This run uses the IHP SG13G2 PDK with a modified .lib file. The gates' delay, capacitance and power values were changed, so the results differ from those of the original IHP SG13G2. The other PDK files (.lef, .gds, wire RC) are unchanged.

### src/rtl/restador_pkg.sv
`default_nettype none
// restador_pkg: state encoding, default width and digit-count helpers for restador_serial.
package restador_pkg;

  localparam int RES_WIDTH_DEF = 16;

  typedef enum logic [1:0] {
    ST_IDLE = 2'd0,
    ST_RUN  = 2'd1,
    ST_DONE = 2'd2
  } state_t;

  function automatic bit digit_ok(input int width, input int digit_w);
    return (digit_w > 0) && (width >= digit_w) && ((width % digit_w) == 0);
  endfunction

  // Number of RUN cycles per operation; illegal splits are trapped at elaboration by the top.
  function automatic int calc_n(input int width, input int digit_w);
    return digit_ok(width, digit_w) ? (width / digit_w) : 1;
  endfunction

endpackage
`default_nettype wire

### src/rtl/restador_digito.sv
`default_nettype none
// restador_digito: combinational DIGIT_W-bit subtract cell with borrow in/out.
module restador_digito
  import restador_pkg::*;
#(
  parameter int DIGIT_W = 1
) (
  input  logic [DIGIT_W-1:0] a,
  input  logic [DIGIT_W-1:0] b,
  input  logic               bin,
  output logic [DIGIT_W-1:0] d,
  output logic               bout
);

  // One extra bit catches the borrow: a negative digit difference wraps into the top bit.
  logic [DIGIT_W:0] diff;

  assign diff = {1'b0, a} - {1'b0, b} - {{DIGIT_W{1'b0}}, bin};
  assign d    = diff[DIGIT_W-1:0];
  assign bout = diff[DIGIT_W];

endmodule
`default_nettype wire

### src/rtl/restador_serial.sv
`default_nettype none
// restador_serial: multi-cycle C = A - B, DIGIT_W bits per clock, LSB first, with start/done handshake.
// Optional macro RESTADOR_OVF_EN adds the signed-overflow output ovf.
module restador_serial
  import restador_pkg::*;
#(
  parameter int WIDTH   = RES_WIDTH_DEF,
  parameter int DIGIT_W = 1
) (
  input  logic             clk,
  input  logic             rst_n,
  input  logic             start,
  input  logic [WIDTH-1:0] A,
  input  logic [WIDTH-1:0] B,
  output logic             ready,
  output logic             busy,
  output logic             done,
  output logic [WIDTH-1:0] C,
  output logic             borrow,
  output logic             zero
`ifdef RESTADOR_OVF_EN
  ,
  output logic             ovf
`endif
);

  localparam int N     = calc_n(WIDTH, DIGIT_W);
  localparam int CNT_W = (N > 1) ? $clog2(N) : 1;

  generate
    if (!digit_ok(WIDTH, DIGIT_W)) begin : g_bad_digit
      $error("restador_serial: DIGIT_W must divide WIDTH");
    end
  endgenerate

  state_t             state;
  logic [CNT_W-1:0]   cnt;
  logic [WIDTH-1:0]   a_sh;
  logic [WIDTH-1:0]   b_sh;
  logic [WIDTH-1:0]   res_sh;
  logic [WIDTH-1:0]   res_next;
  logic [DIGIT_W-1:0] d;
  logic               bin_q;
  logic               bout;
  logic               last_digit;

`ifdef RESTADOR_OVF_EN
  logic a_msb;
  logic b_msb;
`endif

  restador_digito #(
    .DIGIT_W (DIGIT_W)
  ) u_digito (
    .a    (a_sh[DIGIT_W-1:0]),
    .b    (b_sh[DIGIT_W-1:0]),
    .bin  (bin_q),
    .d    (d),
    .bout (bout)
  );

  // Difference digits enter from the MSB side so that after N shifts the LSB digit sits at bit 0.
  generate
    if (DIGIT_W == WIDTH) begin : g_res_single
      assign res_next = d;
    end else begin : g_res_shift
      assign res_next = {d, res_sh[WIDTH-1:DIGIT_W]};
    end
  endgenerate

  assign last_digit = (cnt == CNT_W'(N - 1));

  always_ff @(posedge clk or negedge rst_n) begin
    if (!rst_n) begin
      state  <= ST_IDLE;
      cnt    <= '0;
      bin_q  <= 1'b0;
      a_sh   <= '0;
      b_sh   <= '0;
      res_sh <= '0;
      C      <= '0;
      borrow <= 1'b0;
      zero   <= 1'b0;
      ready  <= 1'b1;
      busy   <= 1'b0;
      done   <= 1'b0;
`ifdef RESTADOR_OVF_EN
      a_msb  <= 1'b0;
      b_msb  <= 1'b0;
      ovf    <= 1'b0;
`endif
    end else begin
      case (state)
        ST_IDLE, ST_DONE: begin
          done <= 1'b0;
          if (start) begin
            a_sh   <= A;
            b_sh   <= B;
            res_sh <= '0;
            bin_q  <= 1'b0;
            cnt    <= '0;
            state  <= ST_RUN;
            ready  <= 1'b0;
            busy   <= 1'b1;
`ifdef RESTADOR_OVF_EN
            a_msb  <= A[WIDTH-1];
            b_msb  <= B[WIDTH-1];
`endif
          end else begin
            state <= ST_IDLE;
            ready <= 1'b1;
            busy  <= 1'b0;
          end
        end
        ST_RUN: begin
          a_sh   <= a_sh >> DIGIT_W;
          b_sh   <= b_sh >> DIGIT_W;
          res_sh <= res_next;
          bin_q  <= bout;
          cnt    <= cnt + 1'b1;
          if (last_digit) begin
            state  <= ST_DONE;
            C      <= res_next;
            borrow <= bout;
            zero   <= (res_next == '0);
            ready  <= 1'b1;
            busy   <= 1'b0;
            done   <= 1'b1;
`ifdef RESTADOR_OVF_EN
            ovf    <= (a_msb != b_msb) && (res_next[WIDTH-1] != a_msb);
`endif
          end
        end
        default: begin
          state <= ST_IDLE;
          ready <= 1'b1;
          busy  <= 1'b0;
          done  <= 1'b0;
        end
      endcase
    end
  end

endmodule
`default_nettype wire

### config.mk
export PLATFORM = ihp-sg13g2
export DESIGN_NAME = restador_serial
export DESIGN_NICKNAME = d
export VERILOG_FILES = /design/src/rtl/restador_pkg.sv /design/src/rtl/restador_digito.sv /design/src/rtl/restador_serial.sv
export SDC_FILE = /design/constraint.sdc
export NUM_CORES = 1
export LEC_CHECK = 0
export BUFFER_PORTS_ARGS = -buffer_cell sg13g2_buf_1
export CAP_MARGIN = 20
export CORE_MARGIN = 24
export CORE_UTILIZATION = 55
export CTS_CLUSTER_SIZE = 7
export DETAILED_ROUTE_END_ITERATION = 8
export GPL_ROUTABILITY_DRIVEN = 0
export LIB_FILES = /design/modified/sg13g2_stdcell_typ_1p20V_25C.lib
export PLACE_DENSITY = 0.78
export SYNTH_ARGS = -nofsm -noshare
export SYNTH_HDL_FRONTEND = slang
export SYNTH_SLANG_ARGS = --single-unit
### constraint.sdc
create_clock -name clk -period 3.6 [get_ports clk]
set_clock_uncertainty 0.05 [all_clocks]
set_input_delay 0.18 -clock clk [delete_from_list [all_inputs] [get_ports clk]]
set_output_delay 0.18 -clock clk [all_outputs]
set_load 0.03 [all_outputs]
### ihp-sg13g2_excerpts/config.mk
# Excerpt of ihp-sg13g2/config.mk
# A value set with ?= is a default, which the design's own settings replace.
export DONT_USE_CELLS += \
sg13g2_lgcp_1 \
sg13g2_sighold \
sg13g2_slgcp_1 \
sg13g2_dfrbp_2
export IO_PLACER_V ?= Metal2
export IO_PLACER_H ?= Metal3
export MIN_ROUTING_LAYER    ?= Metal2
export MAX_ROUTING_LAYER    ?= Metal5
### ihp-sg13g2_excerpts/tech.lef
# Excerpt of ihp-sg13g2/lef/sg13g2_tech.lef
LAYER Metal2
  TYPE ROUTING ;
  DIRECTION VERTICAL ;
  PITCH 0.48 ;
  WIDTH 0.20 ;
END Metal2
LAYER Metal3
  TYPE ROUTING ;
  DIRECTION HORIZONTAL ;
  PITCH 0.42 ;
  WIDTH 0.20 ;
END Metal3
LAYER Metal4
  TYPE ROUTING ;
  DIRECTION VERTICAL ;
  PITCH 0.48 ;
  WIDTH 0.20 ;
END Metal4
LAYER Metal5
  TYPE ROUTING ;
  DIRECTION HORIZONTAL ;
  PITCH 0.42 ;
  WIDTH 0.20 ;
END Metal5
# Excerpt of ihp-sg13g2/lef/sg13g2_stdcell.lef
SITE CoreSite
  CLASS CORE ;
  SIZE 0.48 BY 3.78 ;
END CoreSite
### ihp-sg13g2_excerpts/setRC.tcl
# Excerpt of ihp-sg13g2/setRC.tcl
# kohm/um and pF/um, for estimates until the routed wires are extracted.
set_layer_rc -layer Metal2 -resistance 2.53519E-03 -capacitance 1.69121E-04
set_layer_rc -layer Metal3 -resistance 1.54329E-03 -capacitance 1.82832E-04
set_layer_rc -layer Metal4 -resistance 6.31424E-04 -capacitance 1.66454E-04
set_layer_rc -layer Metal5 -resistance 6.84051E-04 -capacitance 8.57431E-05
set_wire_rc -signal -resistance 2.07259E-03 -capacitance 1.73072E-04
set_wire_rc -clock -resistance 2.48603E-03 -capacitance 1.44812E-04
### ihp-sg13g2_excerpts/modified/cells.lib
/* modified .lib: these are not the original PDK's values */
/* An excerpt, not the whole library; the values are the modified ones that the flow read. It holds,
   for a selection of cell families, the type with the most total area after synthesis of run 1.
   Some cells of the worst setup path after layout of run 1 are included. Delay tables are given for
   some arcs of that path, cut to the rows and columns near its slews and loads. Further tables are
   examples, with their first few index points only. Everything else is left out. */
/* /design/modified/sg13g2_stdcell_typ_1p20V_25C.lib (modified) */
library (sg13g2_stdcell_typ_1p20V_25C) {
  delay_model : table_lookup;
  capacitive_load_unit (1,pf);
  leakage_power_unit : "1pW";
  time_unit : "1ns";
  voltage_unit : "1V";
  nom_voltage : 1.2;
  power_lut_template (POWER_7x7ds1) {
    variable_1 : input_transition_time;
    variable_2 : total_output_net_capacitance;
  }
  lu_table_template (TIMING_DELAY_7x7ds1) {
    variable_1 : input_net_transition;
    variable_2 : total_output_net_capacitance;
  }
  power_lut_template (passive_POWER_7x1ds1) {
    variable_1 : input_transition_time;
  }
  cell (sg13g2_a21oi_1) {
    area : 9.072;
    cell_leakage_power : 66.3967;
    pin (Y) {
      direction : "output";
      function : "!((A1*A2)+B1)";
      timing () {
        related_pin : "A2";
        timing_sense : negative_unate;
        timing_type : combinational;
        cell_fall (TIMING_DELAY_7x7ds1) {
          index_1 ("0.0966, 0.174");
          index_2 ("0.001, 0.0234");
          values ( \
            "0.0884807, 0.214211", \
            "0.111576, 0.253666" \
          );
        }
      }
    }
    pin (A1) {
      direction : "input";
      capacitance : 0.00286322;
      rise_capacitance : 0.00283662;
      fall_capacitance : 0.00288982;
    }
    pin (A2) {
      direction : "input";
      capacitance : 0.00289702;
      rise_capacitance : 0.00294103;
      fall_capacitance : 0.002853;
    }
    pin (B1) {
      direction : "input";
      capacitance : 0.00273438;
      rise_capacitance : 0.00280136;
      fall_capacitance : 0.0026674;
    }
  }
  cell (sg13g2_and2_1) {
    area : 9.072;
    cell_leakage_power : 89.4465;
    pin (X) {
      direction : "output";
      function : "(A*B)";
      timing () {
        related_pin : "A";
        timing_sense : positive_unate;
        timing_type : combinational;
        cell_rise (TIMING_DELAY_7x7ds1) {
          index_1 ("0.0186, 0.0966, 0.174");
          index_2 ("0.001, 0.0234");
          values ( \
            "0.0543639, 0.110767", \
            "0.0807595, 0.137961", \
            "0.098081, 0.15596" \
          );
        }
      }
    }
    pin (A) {
      direction : "input";
      capacitance : 0.00289852;
      rise_capacitance : 0.00290058;
      fall_capacitance : 0.00289644;
    }
    pin (B) {
      direction : "input";
      capacitance : 0.00289118;
      rise_capacitance : 0.00295203;
      fall_capacitance : 0.00283032;
    }
  }
  cell (sg13g2_buf_1) {
    area : 7.2576;
    pin (X) {
      direction : "output";
      function : "A";
      timing () {
        related_pin : "A";
        timing_sense : positive_unate;
        timing_type : combinational;
        cell_rise (TIMING_DELAY_7x7ds1) {
          index_1 ("0.0186, 0.0966, 0.174, 0.3294");
          index_2 ("0.001, 0.0234, 0.039");
          values ( \
            "0.0641142, 0.148756, 0.204969", \
            "0.107037, 0.192504, 0.248809", \
            "0.133887, 0.220305, 0.276502", \
            "0.171451, 0.261488, 0.31758" \
          );
        }
      }
    }
    pin (A) {
      direction : "input";
      capacitance : 0.0024671;
      rise_capacitance : 0.00249908;
      fall_capacitance : 0.00243511;
    }
  }
  cell (sg13g2_buf_8) {
    area : 23.5872;
    cell_leakage_power : 782.74;
    pin (X) {
      direction : "output";
      function : "A";
    }
    pin (A) {
      direction : "input";
      capacitance : 0.0093367;
      rise_capacitance : 0.00949265;
      fall_capacitance : 0.00918076;
    }
  }
  cell (sg13g2_dfrbpq_1) {
    area : 48.9888;
    cell_leakage_power : 398.202;
    pin (Q) {
      direction : "output";
      function : "IQ";
      timing () {
        related_pin : "CLK";
        timing_sense : non_unate;
        timing_type : rising_edge;
        cell_rise (TIMING_DELAY_7x7ds1) {
          index_1 ("0.0186, 0.0966, 0.174");
          index_2 ("0.001, 0.0234, 0.039");
          values ( \
            "0.193827, 0.274729, 0.328441", \
            "0.240415, 0.32203, 0.375886", \
            "0.272244, 0.35371, 0.407552" \
          );
        }
      }
    }
    pin (CLK) {
      direction : "input";
      capacitance : 0.00252041;
      rise_capacitance : 0.00270211;
      fall_capacitance : 0.00230842;
      internal_power () {
        rise_power (passive_POWER_7x1ds1) {
          index_1 ("0.0186, 0.0966, 0.174");
          values ( \
            "0.0104945, 0.0101275, 0.0101526" \
          );
        }
      }
    }
    pin (D) {
      direction : "input";
      capacitance : 0.00129185;
      rise_capacitance : 0.00128267;
      fall_capacitance : 0.00130105;
    }
    pin (RESET_B) {
      direction : "input";
      capacitance : 0.00462886;
      rise_capacitance : 0.0046379;
      fall_capacitance : 0.00462133;
    }
    ff (IQ,IQN) {
      clear : "RESET_B'";
      clocked_on : "CLK";
      next_state : "D";
    }
  }
  cell (sg13g2_dlygate4sd3_1) {
    area : 16.3296;
    pin (X) {
      direction : "output";
      function : "A";
      timing () {
        related_pin : "A";
        timing_sense : positive_unate;
        timing_type : combinational;
        cell_rise (TIMING_DELAY_7x7ds1) {
          index_1 ("0.0186, 0.0966");
          index_2 ("0.001, 0.0234");
          values ( \
            "0.445116, 0.545612", \
            "0.497513, 0.598058" \
          );
        }
      }
    }
    pin (A) {
      direction : "input";
      capacitance : 0.00163691;
      rise_capacitance : 0.00161664;
      fall_capacitance : 0.00165718;
    }
  }
  cell (sg13g2_inv_1) {
    area : 5.4432;
    cell_leakage_power : 73.7137;
    pin (Y) {
      direction : "output";
      function : "!(A)";
      timing () {
        related_pin : "A";
        timing_sense : negative_unate;
        timing_type : combinational;
        cell_rise (TIMING_DELAY_7x7ds1) {
          index_1 ("0.0186, 0.0966, 0.174");
          index_2 ("0.001, 0.0234");
          values ( \
            "0.0222099, 0.0916887", \
            "0.0430201, 0.137569", \
            "0.053416, 0.173912" \
          );
        }
      }
    }
    pin (A) {
      direction : "input";
      capacitance : 0.00286745;
      rise_capacitance : 0.0029192;
      fall_capacitance : 0.00281571;
    }
  }
  cell (sg13g2_mux2_1) {
    area : 18.144;
    cell_leakage_power : 258.656;
    pin (X) {
      direction : "output";
      function : "(!S*A0)+(S*A1)";
      timing () {
        related_pin : "A0";
        timing_sense : positive_unate;
        timing_type : combinational;
        cell_rise (TIMING_DELAY_7x7ds1) {
          index_1 ("0.0186, 0.0966, 0.174");
          index_2 ("0.001, 0.0234, 0.039");
          values ( \
            "0.112756, 0.213546, 0.276899", \
            "0.163441, 0.264706, 0.328197", \
            "0.197932, 0.300472, 0.364167" \
          );
        }
      }
      internal_power () {
        related_pin : "S";
        rise_power (POWER_7x7ds1) {
          index_1 ("0.0186, 0.0966");
          index_2 ("0.001, 0.0234, 0.039");
          values ( \
            "0.00535529, 0.00557985, 0.00559607", \
            "0.0053014, 0.00551457, 0.00554903" \
          );
        }
      }
    }
    pin (A0) {
      direction : "input";
      capacitance : 0.00286397;
      rise_capacitance : 0.0029077;
      fall_capacitance : 0.00282022;
    }
    pin (A1) {
      direction : "input";
      capacitance : 0.00297115;
      rise_capacitance : 0.00301471;
      fall_capacitance : 0.00292759;
    }
    pin (S) {
      direction : "input";
      capacitance : 0.00520182;
      rise_capacitance : 0.00524949;
      fall_capacitance : 0.00515415;
    }
  }
  cell (sg13g2_nand2_1) {
    area : 7.2576;
    cell_leakage_power : 71.4961;
    pin (Y) {
      direction : "output";
      function : "!(A*B)";
      timing () {
        related_pin : "A";
        timing_sense : negative_unate;
        timing_type : combinational;
        cell_rise (TIMING_DELAY_7x7ds1) {
          index_1 ("0.0186, 0.0966");
          index_2 ("0.001, 0.0234, 0.039");
          values ( \
            "0.0281703, 0.107707, 0.161319", \
            "0.0541949, 0.160596, 0.216121" \
          );
        }
      }
    }
    pin (A) {
      direction : "input";
      capacitance : 0.00268391;
      rise_capacitance : 0.00272271;
      fall_capacitance : 0.00264512;
    }
    pin (B) {
      direction : "input";
      capacitance : 0.00276965;
      rise_capacitance : 0.00287931;
      fall_capacitance : 0.00265999;
    }
  }
  cell (sg13g2_nor2b_1) {
    area : 9.072;
    cell_leakage_power : 92.4832;
    pin (Y) {
      direction : "output";
      function : "!(A+!B_N)";
      timing () {
        related_pin : "B_N";
        timing_sense : positive_unate;
        timing_type : combinational;
        cell_rise (TIMING_DELAY_7x7ds1) {
          index_1 ("0.0186, 0.0966");
          index_2 ("0.0234, 0.039");
          values ( \
            "0.174751, 0.251975", \
            "0.203807, 0.281268" \
          );
        }
      }
    }
    pin (A) {
      direction : "input";
      capacitance : 0.00274807;
      rise_capacitance : 0.00281754;
      fall_capacitance : 0.00267861;
    }
    pin (B_N) {
      direction : "input";
      capacitance : 0.00212997;
      rise_capacitance : 0.00215836;
      fall_capacitance : 0.0021016;
    }
  }
  cell (sg13g2_o21ai_1) {
    area : 9.072;
    cell_leakage_power : 102.578;
    pin (Y) {
      direction : "output";
      function : "!((A1+A2)*B1)";
      timing () {
        related_pin : "A2";
        timing_sense : negative_unate;
        timing_type : combinational;
        cell_rise (TIMING_DELAY_7x7ds1) {
          index_1 ("0.0186, 0.0966");
          index_2 ("0.001, 0.0234");
          values ( \
            "0.0660867, 0.244491", \
            "0.0993241, 0.284751" \
          );
        }
      }
      internal_power () {
        related_pin : "B1";
        rise_power (POWER_7x7ds1) {
          index_1 ("0.0186, 0.0966, 0.174");
          index_2 ("0.001, 0.0234, 0.039");
          values ( \
            "0.00113925, 0.00148473, 0.0014796", \
            "0.00103608, 0.00132595, 0.00135217", \
            "0.00113583, 0.00122864, 0.00132037" \
          );
        }
      }
    }
    pin (A1) {
      direction : "input";
      capacitance : 0.00300068;
      rise_capacitance : 0.00308312;
      fall_capacitance : 0.00291824;
    }
    pin (A2) {
      direction : "input";
      capacitance : 0.00297313;
      rise_capacitance : 0.00313951;
      fall_capacitance : 0.00280676;
    }
    pin (B1) {
      direction : "input";
      capacitance : 0.00285657;
      rise_capacitance : 0.00293666;
      fall_capacitance : 0.00277648;
    }
  }
  cell (sg13g2_or2_1) {
    area : 9.072;
    cell_leakage_power : 98.8097;
    pin (X) {
      direction : "output";
      function : "(A+B)";
      timing () {
        related_pin : "A";
        timing_sense : positive_unate;
        timing_type : combinational;
        cell_rise (TIMING_DELAY_7x7ds1) {
          index_1 ("0.0186, 0.0966, 0.174");
          index_2 ("0.001, 0.0234, 0.039");
          values ( \
            "0.0772224, 0.167607, 0.22711", \
            "0.128137, 0.219238, 0.278814", \
            "0.160971, 0.253264, 0.312783" \
          );
        }
      }
    }
    pin (A) {
      direction : "input";
      capacitance : 0.00320937;
      rise_capacitance : 0.00319709;
      fall_capacitance : 0.00322165;
    }
    pin (B) {
      direction : "input";
      capacitance : 0.00298626;
      rise_capacitance : 0.00305365;
      fall_capacitance : 0.00291885;
    }
  }
  cell (sg13g2_xnor2_1) {
    area : 14.5152;
    cell_leakage_power : 214.244;
    pin (Y) {
      direction : "output";
      function : "!(A^B)";
      timing () {
        related_pin : "A";
        timing_sense : non_unate;
        timing_type : combinational;
        cell_rise (TIMING_DELAY_7x7ds1) {
          index_1 ("0.0186, 0.0966");
          index_2 ("0.001, 0.0234");
          values ( \
            "0.0549401, 0.188279", \
            "0.0827572, 0.220769" \
          );
        }
      }
    }
    pin (A) {
      direction : "input";
      capacitance : 0.00657749;
      rise_capacitance : 0.00661633;
      fall_capacitance : 0.00653866;
    }
    pin (B) {
      direction : "input";
      capacitance : 0.00595332;
      rise_capacitance : 0.00597824;
      fall_capacitance : 0.0059284;
    }
  }
}
Results with the modified .lib:
# The excerpt's cells in the synthesized netlist of run 1
# synth_cell_usage
lib_cell	n	total_area_um2
dfrbpq_1	73	3576.2
mux2_1	25	453.6
o21ai_1	32	290.3
nor2b_1	29	263.1
a21oi_1	26	235.9
nand2_1	30	217.7
buf_8	7	165.1
inv_1	19	103.4
buf_1	5	36.3
xnor2_1	2	29.0
and2_1	1	9.1
or2_1	1	9.1
types not in the excerpt (11)	44	463.8
total	294	5852.6

# Cell delays on the worst setup path of the routed design of run 1
# With extracted wires. A load is pins plus wire; the timer also models wire resistance, so a delay can differ from the table's value at that load.
# layout_launch
path_kind	input to register
port_arrival_ns	0.1800
# layout_path_arcs
lib_cell	arc	edges	wire_delay_in_ns	input_slew_ns	fanout	load_cap_pF	cell_delay_ns	out_arrival_ns
dlygate4sd3_1	A -> X	rise -> rise	0.0000	0.0001	1	0.0041	0.4467	0.6267
buf_1	A -> X	rise -> rise	0.0000	0.0496	1	0.0064	0.1016	0.7284
nor2b_1	B_N -> Y	rise -> rise	0.0001	0.0464	5	0.0244	0.1899	0.9183
buf_1	A -> X	rise -> rise	0.0004	0.1834	8	0.0299	0.2459	1.1646
buf_1	A -> X	rise -> rise	0.0002	0.1654	5	0.0276	0.2322	1.3970
buf_1	A -> X	rise -> rise	0.0002	0.1534	7	0.0252	0.2191	1.6163
buf_1	A -> X	rise -> rise	0.0002	0.1409	6	0.0272	0.2220	1.8385
a21oi_1	A2 -> Y	rise -> fall	0.0001	0.1513	1	0.0047	0.1274	1.9660
o21ai_1	A2 -> Y	fall -> rise	0.0000	0.0744	1	0.0055	0.1265	2.0925
# layout_capture
t_arrival_ns	2.0926
required_ns	3.8434
path_slack_ns	1.7508

Results with the modified .lib:
==> results of run 1 <==
layer usage:
layer   wire, um  part of all wire  up-vias  GRT usage
Metal1         -                 -     1302          -
Metal2      5480              0.54     1099      0.169
Metal3      4490              0.44       40      0.100
Metal4       154             0.015        0          0
Metal5         0                 0        -          0
cells in the mapped netlist, drive strengths merged (2+ instances only):
| master | count |
|---|---|
| nor4 | 3 |
| xor2 | 2 |
| a21oi | 26 |
| inv | 19 |
| nor2b | 29 |
| o21ai | 32 |
| buf | 20 |
| nand2b | 3 |
| nor2 | 5 |
| a22oi | 17 |
| nand4 | 3 |
| nand2 | 30 |
| xnor2 | 2 |
| dfrbpq | 73 |
| mux2 | 25 |
| a21o | 2 |
worst register-to-register path, stage by stage, from the launching register on:
cell      delay (ns)
dfrbpq_1        0.24
nor2b_1         0.16
buf_1           0.25
buf_1           0.23
buf_1           0.22
buf_1           0.22
a21oi_1         0.13
o21ai_1         0.13
area by class of cell:
| type | count | area (um^2) | area share |
|---|---|---|---|
| Sequential cell | 73 | 3580 | 0.500 |
| Timing Repair Buffer | 119 | 1130 | 0.158 |
| Clock buffer | 24 | 455 | 0.0637 |
| Inverter | 19 | 103 | 0.0145 |
| Multi-Input combinational cell | 182 | 1890 | 0.264 |
power breakdown:
part	total, mW	internal, mW	switching, mW
registers	1.55	1.43	0.123
logic	0.561	0.206	0.355
clock network	0.492	0.279	0.213
how the worst max path moves through the flow:
| stage | end | slack (ns) | cells after the start |
|---|---|---|---|
| final | a_sh[2] | 1.75 | 9 |
| after global routing | b_sh[8] | 1.55 | 9 |
| after CTS | a_sh[2] | 1.77 | 9 |
| after detailed placement | a_sh[2] | 1.78 | 8 |
| after global placement | a_sh[0] | 1.89 | 8 |
| after floorplan | C[0] | 2.35 | 5 |
flip-flops by register name (all words and copies together), names as in the netlist:
register / count
C: 16
a_sh: 16
b_sh: 16
bin_q: 1
borrow: 1
cnt: 4
ready: 1
res_sh: 15
state: 2
zero: 1
per-stage QoR:
step | util | worst slack [ns]
floorplan | - | 2.35
global placement | 0.616 | 1.89
detailed placement | 0.616 | 1.78
CTS | 0.708 | 1.77
global route | 0.708 | 1.55
finish | 0.708 | 1.75
kinds of logic after synthesis:
family / count (synthesis) / synth area share
AOI/OAI and AO/OA: 77 / 0.126
and+or+nand+nor: 76 / 0.109
DFF: 73 / 0.611
buffers and inverters: 39 / 0.0663
muxes: 25 / 0.0775
xor gates and xnor gates: 4 / 0.00992
==> impl_metrics.json, run 1 <==
{
  "crit_chain": "dlygate4sd3_1 -> buf_1 -> nor2b_1 -> buf_1 -> buf_1 -> buf_1 -> buf_1 -> a21oi_1 -> o21ai_1",
  "ioPinCount": 56,
  "netlist_area_mm2": 0.00585,
  "place_inst": 364,
  "htree_levels": 4,
  "startpoint_type": "input pin",
  "wl_per_cell_um": 24.3,
  "grt.overflow.total": 0,
  "critPathLaunch": "start",
  "cts_root_buf": "buf_4",
  "setup_viol_count_final": 0,
  "slew_violations": 0,
  "worstHoldStart": "A[12]",
  "netlist_instances": 294,
  "fin_area_mm2": 0.00715,
  "synth_top_area_frac": 0.611,
  "syn_nets": 329,
  "violations": "fanout limit",
  "crit_buf_inv": 6,
  "rr_worst_depth": 7,
  "ys_types": 23,
  "ir_worst_vdd_mv": 3.72,
  "dp_hpwl_um": 7190,
  "cts_resized": 0,
  "vias_per_cell": 5.85,
  "post-route-period-util": 0.514,
  "drtPass1Iterations": 4,
  "max_freq_mhz": 541,
  "antenna_cells": 0,
  "critPathMostFrequentCell": "buf_1",
  "whs_ns": 0.0747,
  "clkLatencyLatePin_ns": 0.47,
  "pwr_density_cell_mw_per_mm2": 364,
  "arrival_ns": 2.09,
  "status": "finished, violations left",
  "period_needed_ns": 1.85,
  "vias": 2441,
  "hp-class": "in -> reg",
  "avgSynthCellArea_um2": 19.9,
  "cp_slowest_stage_delay_ns": 0.45,
  "timing.rr.start": "state[0]",
  "die_w_um": 151,
  "n_tap_cell": 0,
  "core.rowCount": 26,
  "crit_path_end_kind": "flop",
  "cts_made_buffers": 17,
  "required_ns": 3.84,
  "finalHoldViolations": 0,
  "syn2layout_area_growth_pct": 22.2,
  "die_y_um": 151,
  "crit_family": "buffers and inverters",
  "clockBufferDepth": 2,
  "postRouteAntennaNets": 0,
  "nFillCells": 432,
  "drtIter0Drc": 154,
  "whs_path_depth": 3,
  "rsz0062_at_grt": "false",
  "final_common_cell": "buf_1",
  "cts_tree": "done",
  "grt_max_degree": 17,
  "yosysTopAreaCell": "dfrbpq_1",
  "cpMaxStageDelayCell": "dlygate4sd3_1",
  "setup_tns_ns": 0,
  "r2r_slack_ns": 1.80,
  "synth_ff_type": "dfrbpq_1",
  "worstMarginPinSlew_ns": 0.361,
  "numPortBuffers": 55,
  "start_util": 0.580,
  "drc": 0,
  "coreArea_mm2": 0.0101,
  "drv_fanout": 1,
  "drive_gt1_frac": 0.0600,
  "grt_pass1_vias": 2573,
  "final_cells": 417,
  "max_cap_violations": 0,
  "relSlewSlack": 0.856,
  "ys_warn_count": 1,
  "cp_max_fo": 8,
  "holdPathEnd": "a_sh[12]",
  "wirelength_um": 10100,
  "numClockSinks": 73,
  "synth.area.top_cells": "dfrbpq_1 61%, mux2_1 7.8%, o21ai_1 5.0%",
  "path_class": "in -> reg",
  "path_clk_slew_ns": 0.05,
  "antenna_found_initial": 0,
  "grt_pass1_wl_um": 16300,
  "leakage_nw": 183,
  "layout_common_cells": "90 x buf_1, 73 x dfrbpq_1, 32 x o21ai_1",
  "synth_seq_area_share": 0.611,
  "ctsHoldBuffers": 29,
  "nets": 447,
  "p_total_mw": 2.60,
  "dpl_cell_area_mm2": 0.00622,
  "grtUsageTotal": 0.0653,
  "post-cts-setup-buffer-count": 0,
  "r2r-end": "a_sh[2]",
  "synth-seq-cells": 73,
  "die_area_mm2": 0.0228
}
Power figures use the tool's default switching activity.
==> run 2: changes to the inputs <==
--- a/config.mk
+++ b/config.mk
@@ -5,6 +5,7 @@
 export SDC_FILE = /design/constraint.sdc
 export NUM_CORES = 1
 export LEC_CHECK = 0
+export ABC_AREA = 1
 export BUFFER_PORTS_ARGS = -buffer_cell sg13g2_buf_1
 export CAP_MARGIN = 20
 export CORE_MARGIN = 24
==> constraint.sdc (replaced) <==
create_clock -name clk -period 1.75 [get_ports clk]
set_clock_uncertainty 0.05 [all_clocks]
set_input_delay 0.0875 -clock clk [delete_from_list [all_inputs] [get_ports clk]]
set_output_delay 0.0875 -clock clk [all_outputs]
set_load 0.03 [all_outputs]
Results with the modified .lib:
==> run 2 against run 1 <==
Compared with the run above: the flow still finishes with violations (fanout limit); cell count increased by 23%; critical path depth decreased by 3; clock power is 100% higher; critical endpoint is now a_sh[7]; largest cell class unchanged.
==> impl_metrics.json, run 2 <==
{
  "timing.rr.start": "state[0]",
  "pwr_density_cell_mw_per_mm2": 768,
  "wirelength_um": 11500,
  "ctsHoldBuffers": 33,
  "synth_common_cells": "85 x nor2_1, 73 x dfrbpq_1, 66 x nor3_1",
  "netlist_instances": 377,
  "period_needed_ns": 1.52,
  "wirelength_metal2_um": 6230,
  "violations": "fanout limit",
  "max_cap_violations": 0,
  "wl_metal4_um": 436,
  "drv_fanout": 1,
  "cts_tree": "done",
  "crit_path_end_kind": "flop",
  "htree_levels": 4,
  "pre_cts_slack_ns": 0.314,
  "final_common_cell": "buf_1",
  "grt_pass1_vias": 2888,
  "ys_warn_count": 1,
  "netlist_area_mm2": 0.00603,
  "core.rowCount": 27,
  "relSlewSlack": 0.881,
  "synth.area.top_cells": "dfrbpq_1 59%, nor2_1 10%, nor3_1 9.9%",
  "fin_area_mm2": 0.00756,
  "p_total_mw": 5.80,
  "cpMaxStageDelayCell": "dfrbpq_1",
  "drive_gt1_frac": 0.0702,
  "setup_viol_count_final": 0,
  "wl_per_cell_um": 22.4,
  "path_class": "reg -> reg",
  "rsz0062_at_grt": "false",
  "syn_nets": 412,
  "critPathMostFrequentCell": "buf_1",
  "drc": 0,
  "clockBufferDepth": 2,
  "cp_slowest_stage_delay_ns": 0.27,
  "layout_common_cells": "96 x buf_1, 85 x nor2_1, 73 x dfrbpq_1",
  "antenna_found_initial": 0,
  "synth_seq_area_share": 0.593,
  "n_tap_cell": 0,
  "clkLatencyLatePin_ns": 0.46,
  "path_clk_slew_ns": 0.05,
  "setup_tns_ns": 0,
  "register_area_mm2": 0.00358,
  "synth_mux_area_frac": 0,
  "r2r_slack_ns": 0.23,
  "finalHoldViolations": 0,
  "ir_worst_vdd_mv": 13.3,
  "nets": 543,
  "dpl_cell_area_mm2": 0.00656,
  "synth_top_area_frac": 0.593,
  "rr_worst_depth": 6,
  "crit_chain": "buf_1 -> buf_1 -> buf_1 -> buf_1 -> nor3_1 -> nor3_1",
  "coreArea_mm2": 0.0107,
  "grt.overflow.total": 0,
  "multi_input_area_mm2": 0.00197,
  "dp_hpwl_um": 8450,
  "synth_comb_area_leader": "simple AND/OR/NAND/NOR gates",
  "whs_ns": 0.159,
  "die_w_um": 153,
  "wl_metal3_um": 4820,
  "post-route-period-util": 0.866,
  "post-cts-setup-buffer-count": 0,
  "numPortBuffers": 55,
  "synth_ff_type": "dfrbpq_1",
  "avgSynthCellArea_um2": 16.0,
  "required_ns": 1.99,
  "max_freq_mhz": 660,
  "postRouteAntennaNets": 0,
  "ys_types": 19,
  "slew_violations": 0,
  "r2r-end": "a_sh[7]",
  "fin_ws_ns": 0.234,
  "vias": 2857,
  "status": "finished, violations left",
  "cp_max_fo": 8,
  "start_util": 0.565,
  "grtUsageTotal": 0.0706,
  "synthSimpleGateAreaFrac": 0.282,
  "startpoint_type": "flop",
  "grt_max_degree": 17,
  "synth.most_common_cell": "nor2_1",
  "drtPass1Iterations": 4,
  "largestRegisters": "C (16), a_sh (16), b_sh (16)",
  "synth_xor_area_frac": 0.00241,
  "synth_compound_area_frac": 0.0426,
  "cts_root_buf": "buf_4",
  "nFillCells": 474,
  "grt_pass1_wl_um": 18500,
  "leakage_nw": 191,
  "critPathLaunch": "state[0]",
  "cts_resized": 0,
  "antenna_cells": 0,
  "vias_per_cell": 5.57,
  "drtIter0Drc": 242,
  "worstMarginPinSlew_ns": 0.298,
  "ioPinCount": 56,
  "cts_made_buffers": 17,
  "numClockSinks": 73,
  "die_y_um": 153,
  "arrival_ns": 1.76,
  "yosysTopAreaCell": "dfrbpq_1",
  "hp-class": "in -> async",
  "synth-seq-cells": 73,
  "syn2layout_area_growth_pct": 25.3,
  "die_area_mm2": 0.0233
}
## run 2: cell types whose count changed in the layout (fill, tap and decap cells not counted), sizes merged, moves of 4 or more
cell         previous run  this run
nor3                    1        67
nor2                    5        86
and2                    1        16
o21ai                  32         4
a21oi                  26         4
nand2                  30        36
inv                    19        51
mux2                   25         0
dlygate4sd3            29        33
nor2b                  29         3
buf                   114       122
## run 2: layer usage
metal / share of wire / global-route usage / vias to the layer above
Metal1: - / - / 1523
Metal2: 0.54 / 0.187 / 1253
Metal3: 0.42 / 0.104 / 79
Metal4: 0.038 / 0.00136 / 2
Metal5: 0.00052 / 0 / -
## run 2: area by class of cell
class / instances / area share
clock buffers: 24 / 0.0603
repair buffers: 131 / 0.167
flip-flops and latches: 73 / 0.473
multi-input cells: 234 / 0.261
inverters: 51 / 0.0384
## run 2: worst max-delay path by stage
stage | to | slack [ns] | depth (start not counted)
after floorplan | C[10] | 0.34 | 9
after global placement | C[11] | 0.39 | 6
after detailed placement | C[11] | 0.31 | 6
after CTS | a_sh[7] | 0.31 | 6
after global routing | a_sh[7] | 0.08 | 6
final | a_sh[7] | 0.23 | 6
## run 2: report_power, final
group | internal [mW] | switching, mW | total [mW]
registers | 3.10 | 0.279 | 3.38
logic | 0.480 | 0.933 | 1.41
clock network | 0.573 | 0.430 | 1.00
total | 4.16 | 1.64 | 5.80
## run 2: logic make-up after synthesis
kind of cell / after synthesis
simple gates: 208
flops: 73
compound gates: 25
xor+xnor: 1
buf+inv: 70
## run 2: per-stage QoR
| step | utilization | std cells |
|---|---|---|
| detailed placement | 0.614 | 456 |
| global route | 0.707 | 513 |
| floorplan | - | 377 |
| finish | 0.707 | 513 |
| global placement | 0.614 | 456 |
| CTS | 0.707 | 513 |
## run 2: critical path, delay by kind of cell (launching register included)
| kind | cells | cell delay [ns] |
|---|---|---|
| AND/OR/NAND/NOR | 2 | 0.19 |
| buffers and inverters | 4 | 0.85 |
| flip-flops | 1 | 0.27 |
==> run 3: changes to the inputs <==
--- a/config.mk
+++ b/config.mk
@@ -17,4 +17,5 @@
 export PLACE_DENSITY = 0.78
 export SYNTH_ARGS = -nofsm -noshare
 export SYNTH_HDL_FRONTEND = slang
+export SYNTH_HIERARCHICAL = 1
 export SYNTH_SLANG_ARGS = --single-unit
Results with the modified .lib:
==> run 3 against run 2 <==
Compared with the run above: largest power group unchanged; design area grew 2.2%; combinational power grew 5%; the flow still finishes with violations (fanout limit); critical path depth unchanged; clock power about the same; via count grew 0.35%; critical path type unchanged.
==> impl_metrics.json, run 3 <==
{
  "drtIter0Drc": 237,
  "timing.rr.start": "state[0]",
  "arrival_ns": 1.69,
  "synth_compound_area_frac": 0.0359,
  "synth_seq_area_share": 0.573,
  "cp_slowest_stage_delay_ns": 0.26,
  "setup_viol_count_final": 0,
  "netlist_instances": 383,
  "crit_path_end_kind": "flop",
  "synth_xor_area_frac": 0,
  "required_ns": 2.01,
  "crit_chain": "nor2b_2 -> nor2_2 -> buf_1 -> buf_1 -> a22oi_1 -> inv_1",
  "crit_end": "res_sh[3]",
  "die_w_um": 155,
  "violations": "fanout limit",
  "fin_ws_ns": 0.318,
  "critPathLaunch": "state[0]",
  "cts_made_buffers": 17,
  "clkLatencyLatePin_ns": 0.46,
  "leakage_nw": 191,
  "path_class": "reg -> reg",
  "syn_nets": 418,
  "synth_mux_area_frac": 0,
  "antenna_cells": 0,
  "wirelength_um": 11600,
  "vias": 2867,
  "cts_resized": 0,
  "setup_tns_ns": 0,
  "synthSimpleGateAreaFrac": 0.301,
  "numClockSinks": 73,
  "crit_buf_inv": 3,
  "status": "finished, violations left",
  "synth-seq-cells": 73,
  "yosysTopAreaCell": "dfrbpq_1",
  "largestRegisters": "C (16), a_sh (16), b_sh (16)",
  "post-cts-setup-buffer-count": 0,
  "wl_metal4_um": 384,
  "coreArea_mm2": 0.0109,
  "die_area_mm2": 0.0239,
  "final_common_cell": "nor2_1",
  "netlist_area_mm2": 0.00625,
  "r2r_slack_ns": 0.32,
  "nets": 550,
  "htree_levels": 4,
  "grtUsageTotal": 0.0709,
  "synth.most_common_cell": "nor2_1",
  "drc": 0,
  "cpMaxStageDelayCell": "buf_1",
  "synth_ff_type": "dfrbpq_1",
  "ir_worst_vdd_mv": 8.55,
  "n_tap_cell": 0,
  "grt.overflow.total": 0,
  "pre_cts_slack_ns": 0.367,
  "avgSynthCellArea_um2": 16.3,
  "drive_gt1_frac": 0.104,
  "syn2layout_area_growth_pct": 23.7,
  "synth_comb_area_leader": "simple AND/OR/NAND/NOR gates",
  "synth.area.top_cells": "dfrbpq_1 57%, nor2_1 12%, nor3_1 9.0%",
  "relSlewSlack": 0.897,
  "crit_family": "buffers and inverters",
  "synth_common_cells": "105 x nor2_1, 73 x dfrbpq_1, 62 x nor3_1",
  "layout_common_cells": "105 x nor2_1, 92 x buf_1, 73 x dfrbpq_1",
  "rr_worst_depth": 6,
  "worstMarginPinSlew_ns": 0.258,
  "postRouteAntennaNets": 0,
  "antenna_found_initial": 0,
  "clockBufferDepth": 2,
  "ioPinCount": 56,
  "max_cap_violations": 0,
  "drv_fanout": 1,
  "ys_types": 20,
  "core.rowCount": 27,
  "wl_per_cell_um": 22.4,
  "synth_top_area_frac": 0.573,
  "nFillCells": 500,
  "cp_max_fo": 8,
  "slew_violations": 0,
  "wirelength_metal2_um": 6690,
  "hp-class": "reg -> reg",
  "vias_per_cell": 5.51,
  "die_y_um": 155,
  "crit_cells": 6,
  "finalHoldViolations": 0,
  "pwr_density_cell_mw_per_mm2": 761,
  "path_clk_slew_ns": 0.05,
  "dp_hpwl_um": 8330,
  "grt_max_degree": 17,
  "period_needed_ns": 1.43,
  "cts_root_buf": "buf_4",
  "rsz0062_at_grt": "false",
  "r2r-end": "res_sh[3]",
  "max_freq_mhz": 699,
  "post-route-period-util": 0.818,
  "cts_tree": "done",
  "wl_metal3_um": 4550,
  "startpoint_type": "flop",
  "critPathMostFrequentCell": "buf_1",
  "numPortBuffers": 55,
  "start_util": 0.574,
  "ys_warn_count": 4,
  "drtPass1Iterations": 5,
  "grt_pass1_wl_um": 19100,
  "grt_pass1_vias": 2960
}
==> run 3: changes by cell type in the layout (fill, tap and decap cells not counted), moves of 5 or more <==
cell     delta
and2_1     -12
inv_1       -5
nand2_1    -27
nor2_1     +20
nor2b_1    +22
nor2b_2     +9
==> run 3: per-stage QoR <==
| stage | util | hold WS, ns | total power [mW] | cell area, um^2 | cells |
|---|---|---|---|---|---|
| 2_1_floorplan | - | 0.158 | 4.48 | 6250 | 383 |
| 3_3_place_gp | 0.614 | 0.276 | 4.76 | 6680 | 460 |
| 3_5_place_dp | 0.614 | 0.277 | 4.85 | 6680 | 460 |
| 4_1_cts | 0.710 | 0.280 | 5.90 | 7720 | 520 |
| 5_1_grt | 0.710 | 0.267 | 6.24 | 7720 | 520 |
| 6_report | 0.710 | 0.293 | 5.87 | 7720 | 520 |
==> run 3: timing repair <==
| item | in CTS | in global routing |
|---|---|---|
| hold buffers | 36 | 0 |
| endpoints found under the setup margin | 0 | 0 |
| endpoints found under the hold margin | 37 | 0 |
==> run 3: cell type report <==
| cell class | count | area [um^2] | share of cell area |
|---|---|---|---|
| Clock buffer | 24 | 455 | 0.0590 |
| Inverter | 50 | 292 | 0.0378 |
| Multi-Input combinational cell | 241 | 2100 | 0.272 |
| Sequential cell | 73 | 3580 | 0.463 |
| Timing Repair Buffer | 132 | 1300 | 0.168 |
==> run 3: where the power goes <==
| part | internal, mW | switching, mW |
|---|---|---|
| Sequential | 3.09 | 0.292 |
| Combinational | 0.554 | 0.926 |
| Clock | 0.573 | 0.436 |
==> run 3: cells by family after synthesis <==
| group | count (synthesis) |
|---|---|
| AO/OA/AOI/OAI | 21 |
| buffers and inverters | 69 |
| flip-flops | 73 |
| AND/OR/NAND/NOR | 220 |
==> run 3: worst min-delay path by stage <==
stage                  start  endpoint  slack [ns]  cells after the start
floorplan              rst_n      C[0]        0.16                      0
global placement    a_sh[11]  a_sh[10]        0.28                      2
detailed placement     A[12]  a_sh[12]        0.28                      3
CTS                    A[12]  a_sh[12]        0.28                      4
global route           A[10]  a_sh[10]        0.27                      4
finish               a_sh[1]   a_sh[1]        0.29                      2
==> run 3: routing by layer <==
layer   vias to the layer above  global-route usage  share of wire
Metal5                        -                   0              0
Metal1                     1549                   -              -
Metal2                     1265               0.196           0.58
Metal3                       53              0.0985           0.39
Metal4                        0                   0          0.033
==> run 3: tightest hold or removal path, stage by stage, from the launching register on <==
cell,delay (ns)
dfrbpq_1,0.23
nor2_1,0.05
nor3_1,0.03
